**config.mk**
```make
export PLATFORM = asap7
export DESIGN_NAME = branch_predict_unit
export DESIGN_NICKNAME = d
export VERILOG_FILES = /design/src/rtl/branch_predict_unit_pkg.sv /design/src/rtl/sat_counter2_next.sv /design/src/rtl/branch_predict_unit.sv
export SDC_FILE = /design/constraint.sdc
export NUM_CORES = 2
export LEC_CHECK = 0
export ABC_AREA = 0
export BUFFER_PORTS_ARGS = -buffer_cell BUFx2_ASAP7_75t_R
export CAP_MARGIN = 25
export CORE_UTILIZATION = 51
export CORNER = BC
export CTS_CLUSTER_SIZE = 16
export DETAILED_ROUTE_END_ITERATION = 10
export PLACE_DENSITY_LB_ADDON = 0.12
export SETUP_SLACK_MARGIN = 5.0
export SYNTH_ARGS = -nofsm -noshare
export SYNTH_HDL_FRONTEND = slang
export SYNTH_HIERARCHICAL = 1
export SYNTH_MINIMUM_KEEP_SIZE = 0
export SYNTH_SLANG_ARGS = --single-unit
```
**constraint.sdc**
```tcl
# times in ps, capacitances in fF
create_clock -name CLOCK -period 400 [get_ports CLOCK]
set_input_delay 20 -clock CLOCK [delete_from_list [all_inputs] [get_ports CLOCK]]
set_output_delay 20 -clock CLOCK [all_outputs]
set_load 0.5 [all_outputs]
```
**src/rtl/branch_predict_unit_pkg.sv**
```systemverilog
// Shared types and constants for the direct-mapped branch predictor:
// 2-bit counter encodings, default table depth and the table entry record.
package branch_predict_unit_pkg;

    localparam int ENTRIES_DEFAULT = 16;
    // Widest tag occurs at the smallest table (4 entries): PC[31:4].
    localparam int TAG_W_MAX = 28;

    localparam logic [1:0] SNT = 2'd0;
    localparam logic [1:0] WNT = 2'd1;
    localparam logic [1:0] WT  = 2'd2;
    localparam logic [1:0] ST  = 2'd3;

    typedef struct packed {
        logic                 valid;
        logic [TAG_W_MAX-1:0] tag;
        logic [31:0]          target;
        logic [1:0]           ctr;
    } bpu_entry_t;

endpackage

```
**src/rtl/sat_counter2_next.sv**
```systemverilog
// Next state of a 2-bit saturating direction counter; purely combinational.
module sat_counter2_next
    import branch_predict_unit_pkg::*;
(
    input  logic [1:0] ctr_i,
    input  logic       taken_i,
    output logic [1:0] ctr_o
);

    always_comb begin
        ctr_o = ctr_i;
        if (taken_i) begin
            if (ctr_i != ST) ctr_o = ctr_i + 2'd1;
        end else begin
            if (ctr_i != SNT) ctr_o = ctr_i - 2'd1;
        end
    end

endmodule

```
**src/rtl/branch_predict_unit.sv**
```systemverilog
// Direct-mapped BTB with 2-bit direction counters: zero-latency lookup from fetch,
// update and registered mispredict/redirect/miss-count from EX.
module branch_predict_unit
    import branch_predict_unit_pkg::*;
#(
    parameter int ENTRIES = ENTRIES_DEFAULT
) (
    input  logic        CLOCK,
    input  logic        RESET_N,
    input  logic [31:0] IF_PC,
    output logic        PRED_HIT,
    output logic        PRED_TAKEN,
    output logic [31:0] PRED_TARGET,
    input  logic        EX_VALID,
    input  logic [31:0] EX_PC,
    input  logic        EX_TAKEN,
    input  logic [31:0] EX_TARGET,
    input  logic        EX_PRED_TAKEN,
    input  logic [31:0] EX_PRED_TARGET,
    output logic        MISPREDICT,
    output logic [31:0] REDIRECT_PC,
    output logic [15:0] MISS_COUNT
);

    localparam int IW = $clog2(ENTRIES);

    bpu_entry_t table_q [ENTRIES];

    logic [IW-1:0]        if_idx, ex_idx;
    logic [TAG_W_MAX-1:0] if_tag, ex_tag;
    bpu_entry_t           if_entry, ex_entry, upd_entry_d;
    logic                 ex_hit, upd_we;
    logic [1:0]           ex_ctr_next;

    logic        mispredict_q, mispredict_d;
    logic [31:0] redirect_q, redirect_d;
    logic [15:0] miss_count_q, miss_count_d;

    assign if_idx   = IF_PC[IW+1:2];
    assign if_tag   = TAG_W_MAX'(IF_PC[31:IW+2]);
    assign ex_idx   = EX_PC[IW+1:2];
    assign ex_tag   = TAG_W_MAX'(EX_PC[31:IW+2]);
    assign if_entry = table_q[if_idx];
    assign ex_entry = table_q[ex_idx];

    // Lookup reads the registered table, so a same-cycle update is not visible.
    assign PRED_HIT    = if_entry.valid && (if_entry.tag == if_tag);
    assign PRED_TAKEN  = PRED_HIT && if_entry.ctr[1];
    assign PRED_TARGET = PRED_TAKEN ? if_entry.target : IF_PC + 32'd4;

    assign ex_hit = ex_entry.valid && (ex_entry.tag == ex_tag);

    sat_counter2_next u_ctr_next (
        .ctr_i   (ex_entry.ctr),
        .taken_i (EX_TAKEN),
        .ctr_o   (ex_ctr_next)
    );

    always_comb begin
        upd_entry_d = ex_entry;
        upd_we      = 1'b0;
        if (EX_VALID) begin
            if (ex_hit) begin
                upd_we          = 1'b1;
                upd_entry_d.ctr = ex_ctr_next;
                if (EX_TAKEN) upd_entry_d.target = EX_TARGET;
            end else if (EX_TAKEN) begin
                upd_we      = 1'b1;
                upd_entry_d = '{valid: 1'b1, tag: ex_tag, target: EX_TARGET, ctr: WT};
            end
        end
    end

    always_comb begin
        mispredict_d = EX_VALID && ((EX_TAKEN != EX_PRED_TAKEN) ||
                                    (EX_TAKEN && (EX_TARGET != EX_PRED_TARGET)));
        redirect_d   = redirect_q;
        miss_count_d = miss_count_q;
        if (mispredict_d) begin
            redirect_d = EX_TAKEN ? EX_TARGET : EX_PC + 32'd4;
            if (miss_count_q != 16'hFFFF) miss_count_d = miss_count_q + 16'd1;
        end
    end

    always_ff @(posedge CLOCK) begin
        if (!RESET_N) begin
            for (int i = 0; i < ENTRIES; i++) begin
                table_q[i] <= '{valid: 1'b0, tag: '0, target: '0, ctr: WNT};
            end
            mispredict_q <= 1'b0;
            redirect_q   <= '0;
            miss_count_q <= '0;
        end else begin
            if (upd_we) table_q[ex_idx] <= upd_entry_d;
            mispredict_q <= mispredict_d;
            redirect_q   <= redirect_d;
            miss_count_q <= miss_count_d;
        end
    end

    assign MISPREDICT  = mispredict_q;
    assign REDIRECT_PC = redirect_q;
    assign MISS_COUNT  = miss_count_q;

endmodule

```
; Word level (Yosys, flattened, before mapping)
; Memories as Yosys holds them, arrays and structs flattened.
; Cells that the tools add are included.
[totals]
reg_bits = 49
latch_bits = 0
ram_bits = 1008
rom_bits = 0
output_inout_bits = 83
word_cells = 44
memories = 1
[mem_list]
columns = memory, words, word_bits, rd, rd_clocked_by_memory_dff, write_ports, line
row1 = table_q, 16, 63, 2, 0, 16, branch_predict_unit.sv:27  ; bpu_entry_t table_q [ENTRIES];
[classes]
addsub = 5
n_mul = 0
n_div = 0
magnitude_cmp = 0
n_eq_ne = 6
shift = 0
n_mux = 20
bitwise_logic = 0
reduce_logical = 9
[op_table]
columns = operator, n
row1 = 2-to-1 mux 63 bit, 3
row2 = 2-to-1 mux 32 bit, 3
row3 = adder 32 x 3 -> 32 bit (second input constant), 2
row4 = OR reduction 63 bit, 1
row5 = == test 28 x 26 -> 1 bit, 2
row6 = 2-to-1 mux 34 bit, 1
row7 = inequality test 32 bit, 1
row8 = 2-to-1 mux 29 bit, 1
row9 = adder 16 x 1 -> 16 bit (second input constant), 1
row10 = inequality test 16 bit (second input constant), 1
row11 = 2-to-1 mux 1 bit, 8
row12 = 2-to-1 mux 2 bit, 3
row13 = logical AND 1 bit, 5
row14 = 2-to-1 mux 4 bit, 1
row15 = adder 2 x 1 -> 2 bit (second input constant), 1
row16 = inequality test 2 bit (second input constant), 1
row17 = AND reduction 2 bit, 1
row18 = nonzero test 2 bit, 1
row19 = subtractor 2 x 1 -> 2 bit (second input constant), 1
row20 = logical OR 1 bit, 1
row21 = inequality test 1 bit, 1

; Longest topological paths before layout
; An unclocked memory read counts as a cell.
[depth]
ltp_word = 10
depth_mapped = 17
depth_no_buf = 11

; Cells and area by module
; The synthesis kept the hierarchy.
[modules_own_cells]
columns = mod, n_inst, cells_per_inst, area_per_inst_um2, seq_area_each_um2
row1 = branch_predict_unit, 1, 7470, 923.512, 308.221
row2 = sat_counter2_next, 1, 3, 0.321, 0.000

; Least setup slack after synthesis
; Ideal clock, no wire load.
[synth_path]
kind = input to output
start = in IF_PC[3]
end = out PRED_TARGET[31]
arrival_ps = 358.9
setup_slack_ps = 21.1
cell_stages = 13
path_buffers = 2
cell_sequence = BUFx2 BUFx2 AND3x1 AND5x1 AND4x1 AND4x1 AND5x1 AND3x1 AND4x1 AND2x2 AND3x1 XNOR2x2 AO21x1
[synth_between]
elab_chain_cells = 5
[synth_rtl]
columns = item, line
row1 = from (decl), branch_predict_unit.sv:10  ; input logic [31:0] IF_PC,
row2 = memory read (16 x 63 bit), --
row3 = == test 28 x 26 -> 1 bit, branch_predict_unit.sv:47  ; assign PRED_HIT = if_entry.valid && (if_entry.tag == if_tag);
row4 = logical AND 1 bit, branch_predict_unit.sv:47
row5 = logical AND 1 bit, branch_predict_unit.sv:48  ; assign PRED_TAKEN = PRED_HIT && if_entry.ctr[1];
row6 = 2-to-1 mux 32 bit *, branch_predict_unit.sv:49  ; assign PRED_TARGET = PRED_TAKEN ? if_entry.target : IF_PC + 32'd4;
row7 = to (decl), branch_predict_unit.sv:13  ; output logic [31:0] PRED_TARGET,
; Mark *: on every way between the ends. The rest lies on a longest branch, timed or not.

==> summary.txt <==
Final layout
  – Storage cell area: 308 sq um
  – Nets@finish: 8347
  – Share of cells above drive strength 1: 0.364
  – Layout overhead on the synthesized area: 14.1%
  – Final core utilization: 0.585
  – Fillers: between 9000 and 10000
  – Final instance area: 1050 sq um
  – # diodes: 0
  – Footprint of the multi-input gates: 524 sq um
  – Cell Count, Final, Fillers Out: between 8000 and 9000

Clock tree
  – Longest Clk Path Bufs: 3
  – Clk sinks: 1057
  – TritonCTS clock tree: done
  – H-Tree Depth: 3
  – Worst skew pair latency: a little under 90 ps
  – Root Buffer: BUFx8
  – Clock slew at reported path FFs: 12 ps
  – CTS Buf Count: 76

Critical path
  – Worst-path maximum fanout: 8
  – CP top delay family: simple AND/OR/NAND/NOR gates
  – CP bufs+invs: 4
  – Crit start category: register
  – Cell chain of the critical path: BUFx3 > NAND2x1 > OA211x2 > OR4x1 > AOI22x1 > OA22x2 > AND5x1 > AND4x1 > AND5x2 > BUFx6f > BUFx4f > OA211x2 > AOI21x1 > BUFx2
  – Worst r2r src: table_q[15][49]
  – Critical Path RT: 380 ps
  – WP data arrival: 436 ps
  – Crit path from: table_q[3][52]
  – Slowest CP cell: DFFHQNx1
  – Crit Path Category: reg -> out
  – CP max stage delay: 40 ps
  – Critical Path End Type: primary output
  – Crit path top cell by count: OA211x2

Power
  – Pwr per Cell Area: 8910 nW/um^2
  – P_leak: ~770 nW
  – Max VDD drop: 5700 uV

Place
  – PortBufs: 215
  – Cells after DPL: 8243
  – Dpl cell area: 993 sq um
  – Dpl hpwl: 23.7 mm
  – Post-placement setup slack: -41.7 ps
  – GPL Wtd Cong: roughly 0.65

Run
  – Max-cap violations: 0

Drt
  – Via Count: 83300
  – DR pass1 iterations: 6
  – Vias per inst: 9.67
  – DRT Wirelength: 35.2 mm
  – Number of DRC violations after detailed-routing iteration 0: 2474
  – Post-route ant nets: 0
  – Wire length per cell: 4.08 microns
  – # DRC: 0

Global route
  – Vias in the first global route: 68700
  – Global-route wire length before repair: 47.1 mm
  – Pin count of the biggest net entering global routing: 121
  – Total gr overflow: 0
  – Total track usage: 0.199

Logic synthesis
  – Yosys cell types: 46
  – Synthesized cell area: 924 sq um
  – Sequential area share after synthesis: 0.334
  – Synthesis Warnings: 33
  – Syn Inst Count: around 7500
  – Synthesized Nets: roughly 7600
  – Avg Cell Area, Syn: 0.124 sq um
  – Async S/R FF share, synth: 0
  – #FFs+latches synth: 1057
  – Synth Flop Type: DFFHQNx1

Timing
  – FMAX: 2.19 GHz
  – Final hold vios: 0
  – TNS Setup: -4776 ps
  – Final Max Tran Viols: 29
  – Rel. slew slack: -0.0901
  – Setup ws final: -56.1 ps
  – Min Clock Period, post-route: ~460 ps
  – RSZ-0062 raised after global routing: yes
  – Period utilization: 1.14
  – Clock Skew: 10.8 ps
  – Worst-margin pin slew: 349 ps
  – Final Setup Violations: 711

Floorplan
  – Die area: approximately 2000 sq um
  – I/O pin count: 216
  – Die H: 44.6 microns
  – Core region area: 1800 sq um
  – Initial Utilization: 0.513
  – Std-Cell Rows: 157
  – Die Wd: ~45 microns

Worst hold path
  – Hold Crit Class: in -> reg
  – Hold Path Origin: EX_TARGET[20]

Run status
  – Failing checks: slew limit, setup timing
  – Status: finished, violations left
report_power, final:
| part | internal, mW | switching (mW) |
|---|---|---|
| Clock | 1.71 | 1.56 |
| Combinational | 0.912 | 1.14 |
| Sequential | 4.05 | 0.0308 |
routing by layer:
layer / GRT usage / routed length [microns] / vias to the layer above
M2: 0.428 / 10500 / 45900
M7: 0 / 0 / -
M4: 0.0652 / 5630 / 1038
M3: 0.411 / 17000 / 8401
M6: 0 / 17 / 2
M5: 0.0656 / 1990 / 18
M1: - / - / 28000
worst register-to-register path: stages (launching register included):
cell	delay [ps]
DFFHQNx1	49
BUFx3	18
NAND2x1	6
OA211x2	26
OA211x2	23
AO21x1	16
OR5x1	36
OR5x1	37
OR4x1	39
OAI21x1	25
BUFx3	23
BUFx12f	15
NAND2x2	19
BUFx6f	26
BUFx6f	21
BUFx3	13
OAI22x1	8
layout make-up:
cell class / count / area share
clock inverter: 6 / 0.00127
tap: 393 / 0.0109
inverter: 719 / 0.0301
timing repair buffer: 1448 / 0.146
clock buffer: 79 / 0.0226
sequential: 1057 / 0.292
multi-input combinational: 4912 / 0.497
per-stage QoR:
| step | total power [mW] | hold slack [ps] |
|---|---|---|
| finish | 9.40 | 8.18 |
| global route | 9.51 | 2.55 |
| CTS | 9.27 | 0.0258 |
| detailed placement | 6.11 | 35.2 |
| global placement | 6.10 | 35.2 |
| floorplan | 5.55 | 34.4 |
repair_timing:
action / in CTS / in global routing
pin swaps: 16 / 210
hold buffers: 160 / 0
endpoints found under the setup margin: 46 / 475
resized for setup: 30 / 232
hold endpoints to repair: 944 / 0
setup buffers: 14 / 75
gates cloned: 1 / 38
path summary, 6_finish.rpt:
check	cells past startpoint	slack [ps]	endpoint
worst max register to register	16	-18	table_q[9][39]
worst max-delay path	14	-56	PRED_TARGET[7]
worst min-delay path	6	8	table_q[3][22]
worst min register to register	1	36	table_q[13][55]
layout by cell type (no fill, tap or decap), types with 58 or more instances in the layout:
cell and count:
OR3x1 352, INVx1 708, XNOR2x2 87, OAI22x1 421
AND3x1 541, OA211x2 684, OA222x2 85, NOR2x1 133
OR4x1 58, BUFx16f 70, AND2x2 232, BUFx3 629
BUFx2 366, NAND2x1 715, OA21x2 173, DFFHQNx1 1057
BUFx6f 385, OAI21x1 279, AO21x1 665
Yosys cell counts, drive strengths merged, types with 47 or more instances:
library cell	number	area, sq um
OA222	85	14.9
DFFHQN	1057	308
OR3	352	30.8
OR2	48	4.20
NAND2	732	64.3
XNOR2	87	14.0
OA21	173	17.7
AND2	240	21.0
AND3	541	47.3
AO221	47	6.85
AO21	683	59.7
OAI21	279	32.5
OA211	684	79.8
BUF	786	62.3
NOR2	136	12.0
INV	719	31.5
OAI22	421	61.4
OR4	60	6.12
registers in the layout (all words and copies together) (netlist names):
register and count:
table_q 1008, REDIRECT_PC 32, MISS_COUNT 16, MISPREDICT 1
logic make-up (layout without fill, tap and decap cells):
group	after synthesis	in the layout	synth area share
xor+xnor	102	102	0.0177
flops	1057	1057	0.334
buf+inv	1505	2252	0.101
compound gates	2600	2600	0.333
simple gates	2207	2208	0.214
fa+ha+maj	2	2	0.000284
No activity file was read; power rests on OpenSTA's default activity.
